### config.mk
export PLATFORM = ihp-sg13g2
export DESIGN_NAME = deserializer_core
export DESIGN_NICKNAME = d
export VERILOG_FILES = /design/src/rtl/deserializer_core.sv
export SDC_FILE = /design/constraint.sdc
export NUM_CORES = 1
export LEC_CHECK = 0
export BUFFER_PORTS_ARGS = -buffer_cell sg13g2_buf_2
export CELL_PAD_IN_SITES_DETAIL_PLACEMENT = 1
export CELL_PAD_IN_SITES_GLOBAL_PLACEMENT = 2
export CORE_ASPECT_RATIO = 1.5
export CORE_MARGIN = 20
export CORE_UTILIZATION = 26
export CTS_BUF_LIST = sg13g2_buf_8 sg13g2_buf_16
export DETAILED_ROUTE_END_ITERATION = 6
export HOLD_SLACK_MARGIN = 0.05
export PLACE_DENSITY = 0.61
export SYNTH_ARGS = -nofsm -noshare
export SYNTH_HDL_FRONTEND = slang
export SYNTH_SLANG_ARGS = --single-unit
export TNS_END_PERCENT = 100
### constraint.sdc
create_clock -name clk_i -period 2.4 [get_ports clk_i]
set_clock_uncertainty 0.15 [all_clocks]
set_input_delay 0.36 -clock clk_i [delete_from_list [all_inputs] [get_ports clk_i]]
set_output_delay 0.36 -clock clk_i [all_outputs]
set_load 0.02 [all_outputs]
### src/rtl/deserializer_core.sv
// rtl/deserializer_core.sv - serial-to-parallel word assembler, MSB first
//
// Purpose: collects DATA_W qualified serial bits into a parallel word. The
// first accepted bit of a word becomes the MSB. The completed word is
// presented with a one-cycle strobe in the cycle after its last bit is
// accepted.
//
// Ports:
//   clk_i            - single clock, rising edge
//   srst_i           - synchronous active-high reset
//   data_i           - serial data bit, sampled only when data_val_i=1
//   data_val_i       - qualifies data_i in the current cycle
//   deser_data_o     - last complete word, held until the next one completes
//   deser_data_val_o - one-cycle strobe marking a new word on deser_data_o
module deserializer_core #(
    parameter int DATA_W = 16
) (
    input  logic              clk_i,
    input  logic              srst_i,
    input  logic              data_i,
    input  logic              data_val_i,
    output logic [DATA_W-1:0] deser_data_o,
    output logic              deser_data_val_o
);

    localparam int              CNT_W    = $clog2(DATA_W);
    localparam logic [CNT_W-1:0] LAST_BIT = CNT_W'(DATA_W - 1);

    logic [CNT_W-1:0]  cnt_q,   cnt_d;
    logic [DATA_W-1:0] shift_q, shift_d;
    logic [DATA_W-1:0] word_q,  word_d;
    logic              val_q,   val_d;
    logic [DATA_W-1:0] shift_next;

    always_comb begin
        // Shifting left makes the earliest bit of the word end up in the MSB.
        shift_next = {shift_q[DATA_W-2:0], data_i};

        cnt_d   = cnt_q;
        shift_d = shift_q;
        word_d  = word_q;
        val_d   = 1'b0;

        if (data_val_i) begin
            shift_d = shift_next;
            if (cnt_q == LAST_BIT) begin
                // The word is taken from shift_next so the final bit is
                // included without waiting an extra cycle. The shift register
                // is not cleared: every stale bit is shifted out before the
                // next word completes.
                cnt_d  = '0;
                word_d = shift_next;
                val_d  = 1'b1;
            end else begin
                cnt_d = cnt_q + CNT_W'(1);
            end
        end
    end

    always_ff @(posedge clk_i) begin
        if (srst_i) begin
            cnt_q   <= '0;
            shift_q <= '0;
            word_q  <= '0;
            val_q   <= 1'b0;
        end else begin
            cnt_q   <= cnt_d;
            shift_q <= shift_d;
            word_q  <= word_d;
            val_q   <= val_d;
        end
    end

    assign deser_data_o     = word_q;
    assign deser_data_val_o = val_q;

endmodule

==> impl_metrics.ini, run 1 <==
[finish]
final_nets = 228
final-seq-area_sq_um = 1760
multiInputGateArea_sq_um = 1010
finalNonFillerCells = 226
design_area_sq_um = 3560
fillers = 787
area_growth_pct = 19.8
n_antenna_cell = 0
final_cell_mix = 36 x dfrbpq_1, 36 x tiehi, 31 x nand2b_1, 31 x a21oi_1, 20 x buf_2
drive_gt1_share_pct = 12.8

[place]
dp_hpwl_um = 3910
place_ws_ns = 0.788
dpl.cell_count = 213
place_congestion = 0.483
placed_cell_area_sq_um = 3330
port_buffers = 20

[die]
tapCellCount = 0
io_pins = 21
die_w_um = 127
core-area_sq_um = 10800
initial_utilization_pct = 27.4
rows = 33
die_y_um = 171
die_area_sq_um = 21800

[drt]
drtAntennaViolNets = 0
viasPerCell = 5.14
initialDrtViolationCount = 33
drt-pass1-iter-count = 4
num_vias = 1162
wl_um = 5180
drc_errors = 0
routedWlPerCell_um = 22.9

[power_and_ir_drop]
power.share.switching_pct = 14.6
netSwitchingPower_uw = 190
irDropWorstVdd_uv = 1960
leakage_nw = 446
p_total_mw = 1.30
p_per_area_nw_per_um2 = 366
combPwrFrac_pct = 2.5
p_clk_share_pct = 34.4
seqPwrFrac_pct = 63.0
p_int_mw = 1.11

[timing]
slew_violations = 0
max_freq_ghz = 0.707
fin_crit_ns = 1.41
setup_viol = 0
setup-tns-final_ns = 0
setup_ws_ns = 0.986
drv_fanout = 0
slew_headroom_pct = 93.0
grt_setup_unrepaired = no
tightest_slew_ns = 0.176
period_share_pct = 58.9
finalHoldViolCount = 0

[yosys]
syn_avg_cell_area_sq_um = 18.9
seq_area_frac_synth_pct = 59.3
synthCells = 157
ys_ff_latch = 36
synth_cell_type_count = 17
yosysTopAreaCell = dfrbpq_1
synth_area_sq_um = 2970
synth_top_area_share_pct = 59.3
synth_top_cells_by_area = dfrbpq_1 59%, a21oi_1 9.5%, nand2b_1 9.5%
yosysWarningCount = 1

[cts]
cts_htree_levels = 3
clk_path_buf_depth = 2
cts_root_buf = buf_8
clock-sinks = 36
clock_latency_ns = 0.17
cts_buffers = 9
clk_pin_slew_ns = 0.03
hold_buffers = 0
cts_tree = done
cts_setup_buffers = 0
cts-resized-gates = 0

[critical_path]
cp_slowest_cell = and4_1
critPathKind = flip-flop to flip-flop
timing.critical_path.mode_cell = buf_1
crit_buf_inv = 2
cpPeakStageDelay_ns = 0.27
crit_chain = and4_1, and2_1, buf_1, buf_1, a21o_1
crit_arrival_ns = 1.32
critical_path.startpoint = cnt_q[1]
r2r-start = cnt_q[1]
cp_max_fo = 8
crit_path_end_kind = flip-flop
startpoint_type = flip-flop
critPathRequiredTime_ns = 2.31
cp_top_family = simple AND/OR/NAND/NOR gates

[outcome]
status = complete, no violations

[job]
drv_cap = 0

[grt]
antenna_found_initial = 0
overflow = 0
grt_start_max_net_pins = 9
grt.total_usage_pct = 3.67
grt_pass1_wl_um = 8290
grt_pass1_vias = 1245

[hold_path]
hp-class = flip-flop to flip-flop
hp-start = shift_q[12]
[power groups by stage]
stage	Sequential, mW	Clock (mW)	Combinational (mW)
after global placement	0.829	0	0.0325
after detailed placement	0.829	0	0.0329
after CTS	0.822	0.468	0.0330
after global routing	0.822	0.494	0.0379
final	0.822	0.448	0.0332
after floorplan	0.828	0	0.0272
[stage by stage]
step / hold WS, ns / util [%]
global route: 0.190 / 32.8
floorplan: 0.133 / -
finish: 0.165 / 32.8
CTS: 0.168 / 32.8
detailed placement: 0.159 / 30.7
global placement: 0.150 / 30.7
[state kept, by name (all words and copies together) (netlist names)]
register / count
shift_q: 15
deser_data_o: 16
cnt_q: 4
deser_data_val_o: 1
[synthesized netlist by cell type]
master,instances
a21o_1,16
buf_16,1
and4_1,1
nand3_1,1
nand2_1,16
dfrbpq_1,36
a21oi_1,31
buf_2,1
buf_1,9
nor2b_1,1
tiehi,1
nand2b_1,31
xor2_1,2
nor2_1,4
and2_1,1
buf_8,3
xnor2_1,2
[path summary, 6_finish.rpt]
check                                        end  slack (ns)  cells after the start
worst max-delay path            deser_data_o[15]        0.99                      5
worst min-delay path                 shift_q[13]        0.17                      2
worst max register to register  deser_data_o[15]        0.99                      5
worst min register to register       shift_q[13]        0.17                      2
[logic make-up after synthesis]
kind of cell | synth area share [%]
AND/OR/NAND/NOR | 15.8
AO/OA/AOI/OAI | 16.3
flip-flops | 59.3
buffers and inverters | 6.41
XOR/XNOR | 1.95
other | 0.244
[cell type report]
cell class / instances / area share (%)
Clock buffer: 9 / 5.96
Tie cell: 36 / 7.34
Sequential cell: 36 / 49.5
Clock inverter: 4 / 0.612
Timing Repair Buffer: 35 / 8.15
Multi-Input combinational cell: 106 / 28.4
[worst reg2reg max path: stages (launching register included)]
cell	delay (ns)
dfrbpq_1	0.21
and4_1	0.27
and2_1	0.18
buf_1	0.14
buf_1	0.19
a21o_1	0.15
[per-layer routing]
metal   track usage, %  wire length, um
Metal5               0                0
Metal4               0                1
Metal3            5.28             2090
Metal2            9.97             3080
Note: power is estimated with default switching activity, not from simulation.
==> run 2, diff against run 1 <==
ABC_AREA = 1   (was unset)
PLACE_DENSITY = 0.65   (was 0.61)
clock period = 1.26 ns   (was 2.4 ns; I/O delays follow)
==> impl_metrics.ini, run 2 <==
[outcome]
status = complete, no violations

[critical_path]
crit_path_end_kind = flip-flop
crit_chain = nand2_1, nor3_2, buf_8, buf_2, nand3_1, nand2_1
crit_arrival_ns = 0.95
crit_buf_inv = 2
cp_slowest_cell = dfrbpq_1
critPathKind = flip-flop to flip-flop
r2r-start = cnt_q[0]
critical_path.startpoint = cnt_q[0]
cp_top_family = simple AND/OR/NAND/NOR gates
cp_max_fo = 7
startpoint_type = flip-flop
critPathRequiredTime_ns = 1.16
timing.critical_path.mode_cell = nand2_1
cpPeakStageDelay_ns = 0.20

[drt]
metal2_length_um = 3040
initialDrtViolationCount = 48
wl_um = 4970
wl_metal3_um = 1920
dr_wl_metal4_um = 13
viasPerCell = 5.05
routedWlPerCell_um = 21.3
drc_errors = 0
drtAntennaViolNets = 0
num_vias = 1176
drt-pass1-iter-count = 4

[cts]
cts_htree_levels = 3
cts_tree = done
cts_buffers = 9
clk_path_buf_depth = 2
cts_root_buf = buf_8
clk_pin_slew_ns = 0.03
clock-sinks = 36
cts-resized-gates = 0
clock_latency_ns = 0.17

[timing]
setup_viol = 0
drv_fanout = 0
slew_violations = 0
grt_setup_unrepaired = no
finalHoldViolCount = 0
fin_crit_ns = 1.05
max_freq_ghz = 0.956
setup_ws_ns = 0.213
slew_headroom_pct = 93.3
setup-tns-final_ns = 0
tightest_slew_ns = 0.167
period_share_pct = 83.1

[yosys]
synth_top_area_share_pct = 62.7
synth_top_cells_by_area = dfrbpq_1 63%, nand3_1 10%, a21oi_1 5.2%
synth_cell_type_count = 19
synth_common_cells = 36 x dfrbpq_1, 32 x nand3_1, 20 x nand2_1, 16 x a21oi_1, 16 x o21ai_1
synth_area_sq_um = 2810
synthCells = 155
ys_ff_latch = 36
yosysTopAreaCell = dfrbpq_1
ys.flop_type = dfrbpq_1
synth_most_common_cell = dfrbpq_1
seq_area_frac_synth_pct = 62.7
syn_avg_cell_area_sq_um = 18.2
yosysWarningCount = 1

[finish]
fillers = 771
design_area_sq_um = 3590
area_growth_pct = 27.5
final_nets = 235
multiInputGateArea_sq_um = 836
final-seq-area_sq_um = 1760
n_antenna_cell = 0
drive_gt1_share_pct = 18.5
final_cell_mix = 36 x dfrbpq_1, 36 x tiehi, 32 x nand3_1, 23 x buf_2, 20 x nand2_1
largest_reg_flops = 16

[grt]
top_usage_layer = Metal2
grt_pass1_wl_um = 8190
antenna_found_initial = 0
grtUsagemetal2_pct = 10.5
use_metal3_pct = 5.07
overflow = 0
grt_start_max_net_pins = 9
grt_pass1_vias = 1265
use_metal4_pct = 0
grt.total_usage_pct = 3.72

[power_and_ir_drop]
leakage_nw = 430
p_per_area_nw_per_um2 = 708
irDropWorstVdd_uv = 4750

[die]
rows = 33
die_w_um = 125
io_pins = 21
initial_utilization_pct = 26.7
tapCellCount = 0
core-area_sq_um = 10500
die_area_sq_um = 20900
die_y_um = 167

[place]
dp_hpwl_um = 3890
place_congestion = 0.465
placed_cell_area_sq_um = 3310
port_buffers = 20
place_ws_ns = 0.121

[hold_path]
hp-class = primary input to flip-flop
hp-start = srst_i

[job]
drv_cap = 0
-- run 2: cell count changes after synthesis, sizes merged, moves of 6 or more --
cell	delta
nand2	+6
nand3	+31
inv	+14
nand2b	-31
a21oi	-15
o21ai	+16
a21o	-16
-- run 2: routing by layer --
metal | vias up | part of all wire [%]
Metal2 | 503 | 61
Metal3 | 4 | 39
Metal1 | 669 | -
Metal4 | 0 | 0.26
Metal5 | - | 0
-- run 2: cells by family after synthesis --
logic type / after synthesis / share of synthesized area, %
DFF: 36 / 62.7
buffers and inverters: 23 / 7.35
other: 1 / 0.258
and+or+nand+nor: 63 / 19.4
AOI/OAI and AO/OA: 32 / 10.3
-- run 2: per-stage QoR --
| step | std cells | power, mW | util (%) | hold WS, ns |
|---|---|---|---|---|
| after CTS | 231 | 2.57 | 33.8 | 0.0500 |
| after global routing | 233 | 2.63 | 34.1 | 0.0501 |
| after global placement | 217 | 1.70 | 31.4 | 0.132 |
| after floorplan | 190 | 1.67 | - | 0.0949 |
| after detailed placement | 217 | 1.70 | 31.4 | 0.134 |
| final | 233 | 2.54 | 34.1 | 0.0537 |
-- run 2: timing repair --
| item | in CTS | in global routing |
|---|---|---|
| endpoints found under the setup margin | 0 | 3 |
| setup buffers | 0 | 2 |
| hold buffers | 1 | 0 |
| hold endpoints to repair | 1 | 0 |
-- run 2: area by class of cell --
class	count	area share [%]
repair buffers	39	11.6
tie cells	36	7.28
clock inverters	4	0.607
multi-input cells	95	23.3
inverters	14	2.17
flip-flops and latches	36	49.1
clock buffers	9	5.92
-- run 2: path summary, 6_finish.rpt --
path	endpoint	slack, ns	cells past startpoint
max	deser_data_o[14]	0.21	6
min	deser_data_val_o	0.05	2
min reg2reg	deser_data_o[6]	0.14	2
max reg2reg	deser_data_o[14]	0.21	6
-- run 2: where the power goes --
part / switching (mW) / internal (mW) / total, mW
Clock: 0.315 / 0.533 / 0.848
Combinational: 0.0574 / 0.0332 / 0.0907
Sequential: 0.0149 / 1.59 / 1.60
==> run 3, diff against run 2 <==
PLACE_DENSITY = 0.62   (was 0.65)
clock period = 1 ns   (was 1.26 ns; I/O delays follow)
==> impl_metrics.ini, run 3 (same netlist as run 2, synthesis figures left out) <==
[die]
core-area_sq_um = 10500
die_y_um = 167
rows = 33
initial_utilization_pct = 26.7
tapCellCount = 0
die_area_sq_um = 20900
die_w_um = 125
io_pins = 21

[cts]
cts_buffers = 9
clk_path_buf_depth = 2
clk_pin_slew_ns = 0.03
cts_htree_levels = 3
clock_latency_ns = 0.17
cts_root_buf = buf_8
clock-sinks = 36
cts_tree = done

[timing]
period_share_pct = 98.1
setup_viol = 0
fin_crit_ns = 0.981
tightest_slew_ns = 0.178
max_freq_ghz = 1.02
drv_fanout = 0
whs_ns = 0.0851
finalHoldViolCount = 0
slew_headroom_pct = 92.9
grt_setup_unrepaired = yes
slew_violations = 0

[place]
dp_hpwl_um = 4020
place_congestion = 0.470
port_buffers = 20

[finish]
final_common_cell = tiehi
fin_util_pct = 34.2
drive_gt1_share_pct = 20.9
n_antenna_cell = 0
area_growth_pct = 28.2
largest_reg_flops = 16
final_nets = 241
final_cell_mix = 36 x tiehi, 34 x dfrbpq_1, 32 x nand3_1, 29 x buf_2, 19 x nand2_1

[power_and_ir_drop]
combPwrFrac_pct = 3.4
p_int_mw = 2.71
p_total_mw = 3.22
power.share.switching_pct = 15.7
netSwitchingPower_uw = 506
leakage_nw = 425
p_clk_share_pct = 33.8
seqPwrFrac_pct = 62.8
irDropWorstVdd_uv = 4930
p_per_area_nw_per_um2 = 891

[outcome]
status = complete, no violations

[grt]
overflow = 0
grt_pass1_vias = 1324
grt_start_max_net_pins = 9
antenna_found_initial = 0
grt.total_usage_pct = 3.89
grt_pass1_wl_um = 8550

[drt]
initialDrtViolationCount = 36
drt-pass1-iter-count = 3
num_vias = 1183
wl_metal3_um = 2170
drtAntennaViolNets = 0
drc_errors = 0
viasPerCell = 4.95
dr_wl_metal4_um = 0
wl_um = 5260
metal2_length_um = 3090
top_layer = Metal3
routedWlPerCell_um = 22.0

[critical_path]
crit_path_end_kind = flip-flop
startpoint_type = flip-flop
cp_max_fo = 5
critPathRequiredTime_ns = 0.91
crit_arrival_ns = 0.89
critPathKind = flip-flop to flip-flop

[hold_path]
hp-class = primary input to flip-flop

[job]
drv_cap = 0
-- run 3: cell types whose count changed in the layout (fill, tap and decap cells not counted), moves of 2 or more --
cell / change
buf_8: -4
dfrbpq_1: -2
dfrbpq_2: +2
buf_4: +2
buf_2: +6
-- run 3: metal layers --
layer / global-route usage, % / vias up
Metal1: - / 682
Metal2: 10.3 / 501
Metal3: 5.78 / 0
Metal4: 0 / 0
Metal5: 0 / -
-- run 3: what timing repair did --
action | in CTS | in global routing
endpoints found under the hold margin | 5 | 0
endpoints found under the setup margin | 6 | 15
gates resized for setup | 5 | 0
setup buffers | 1 | 0
hold buffers | 2 | 0
pin swaps | 3 | 15
-- run 3: final cells by class --
cell class | instances | area (sq um)
inverter | 14 | 78.0
timing repair buffer | 45 | 428
multi-input combinational | 95 | 840
clock inverter | 4 | 21.8
clock buffer | 9 | 212
fill | 780 | 6930
tie | 36 | 261
sequential | 36 | 1770
-- run 3: power groups by stage --
stage	registers (mW)	logic [mW]	clock network, mW
6_report	2.02	0.110	1.09
5_1_grt	2.02	0.130	1.18
4_1_cts	2.02	0.110	1.12
3_5_place_dp	2.03	0.105	0
3_3_place_gp	2.03	0.103	0
2_1_floorplan	2.03	0.0783	0
-- run 3: worst paths after layout --
kind                endpoint  slack (ns)       startpoint  cells after the start
max reg2reg  deser_data_o[4]        0.02         cnt_q[0]                      5
min          deser_data_o[5]        0.09           srst_i                      4
min reg2reg  deser_data_o[6]        0.14  deser_data_o[6]                      2
max          deser_data_o[4]        0.02         cnt_q[0]                      5
-- run 3: worst max-delay path, cell delays in order, from the launching register on --
cell	delay, ns
dfrbpq_2	0.20
nand2_2	0.06
nor3_2	0.17
buf_2	0.15
nand3_1	0.09
nand2_1	0.04
-- run 3: stage by stage --
step	instance area (sq um)	setup TNS (ns)	setup slack [ns]	instances
2_1_floorplan	3070	0	0.0739	190
3_3_place_gp	3310	0	0.0251	223
3_5_place_dp	3310	0	0.000166	223
4_1_cts	3610	0	0.00364	239
5_1_grt	3610	-0.448	-0.0523	239
6_report	3610	0	0.0193	239
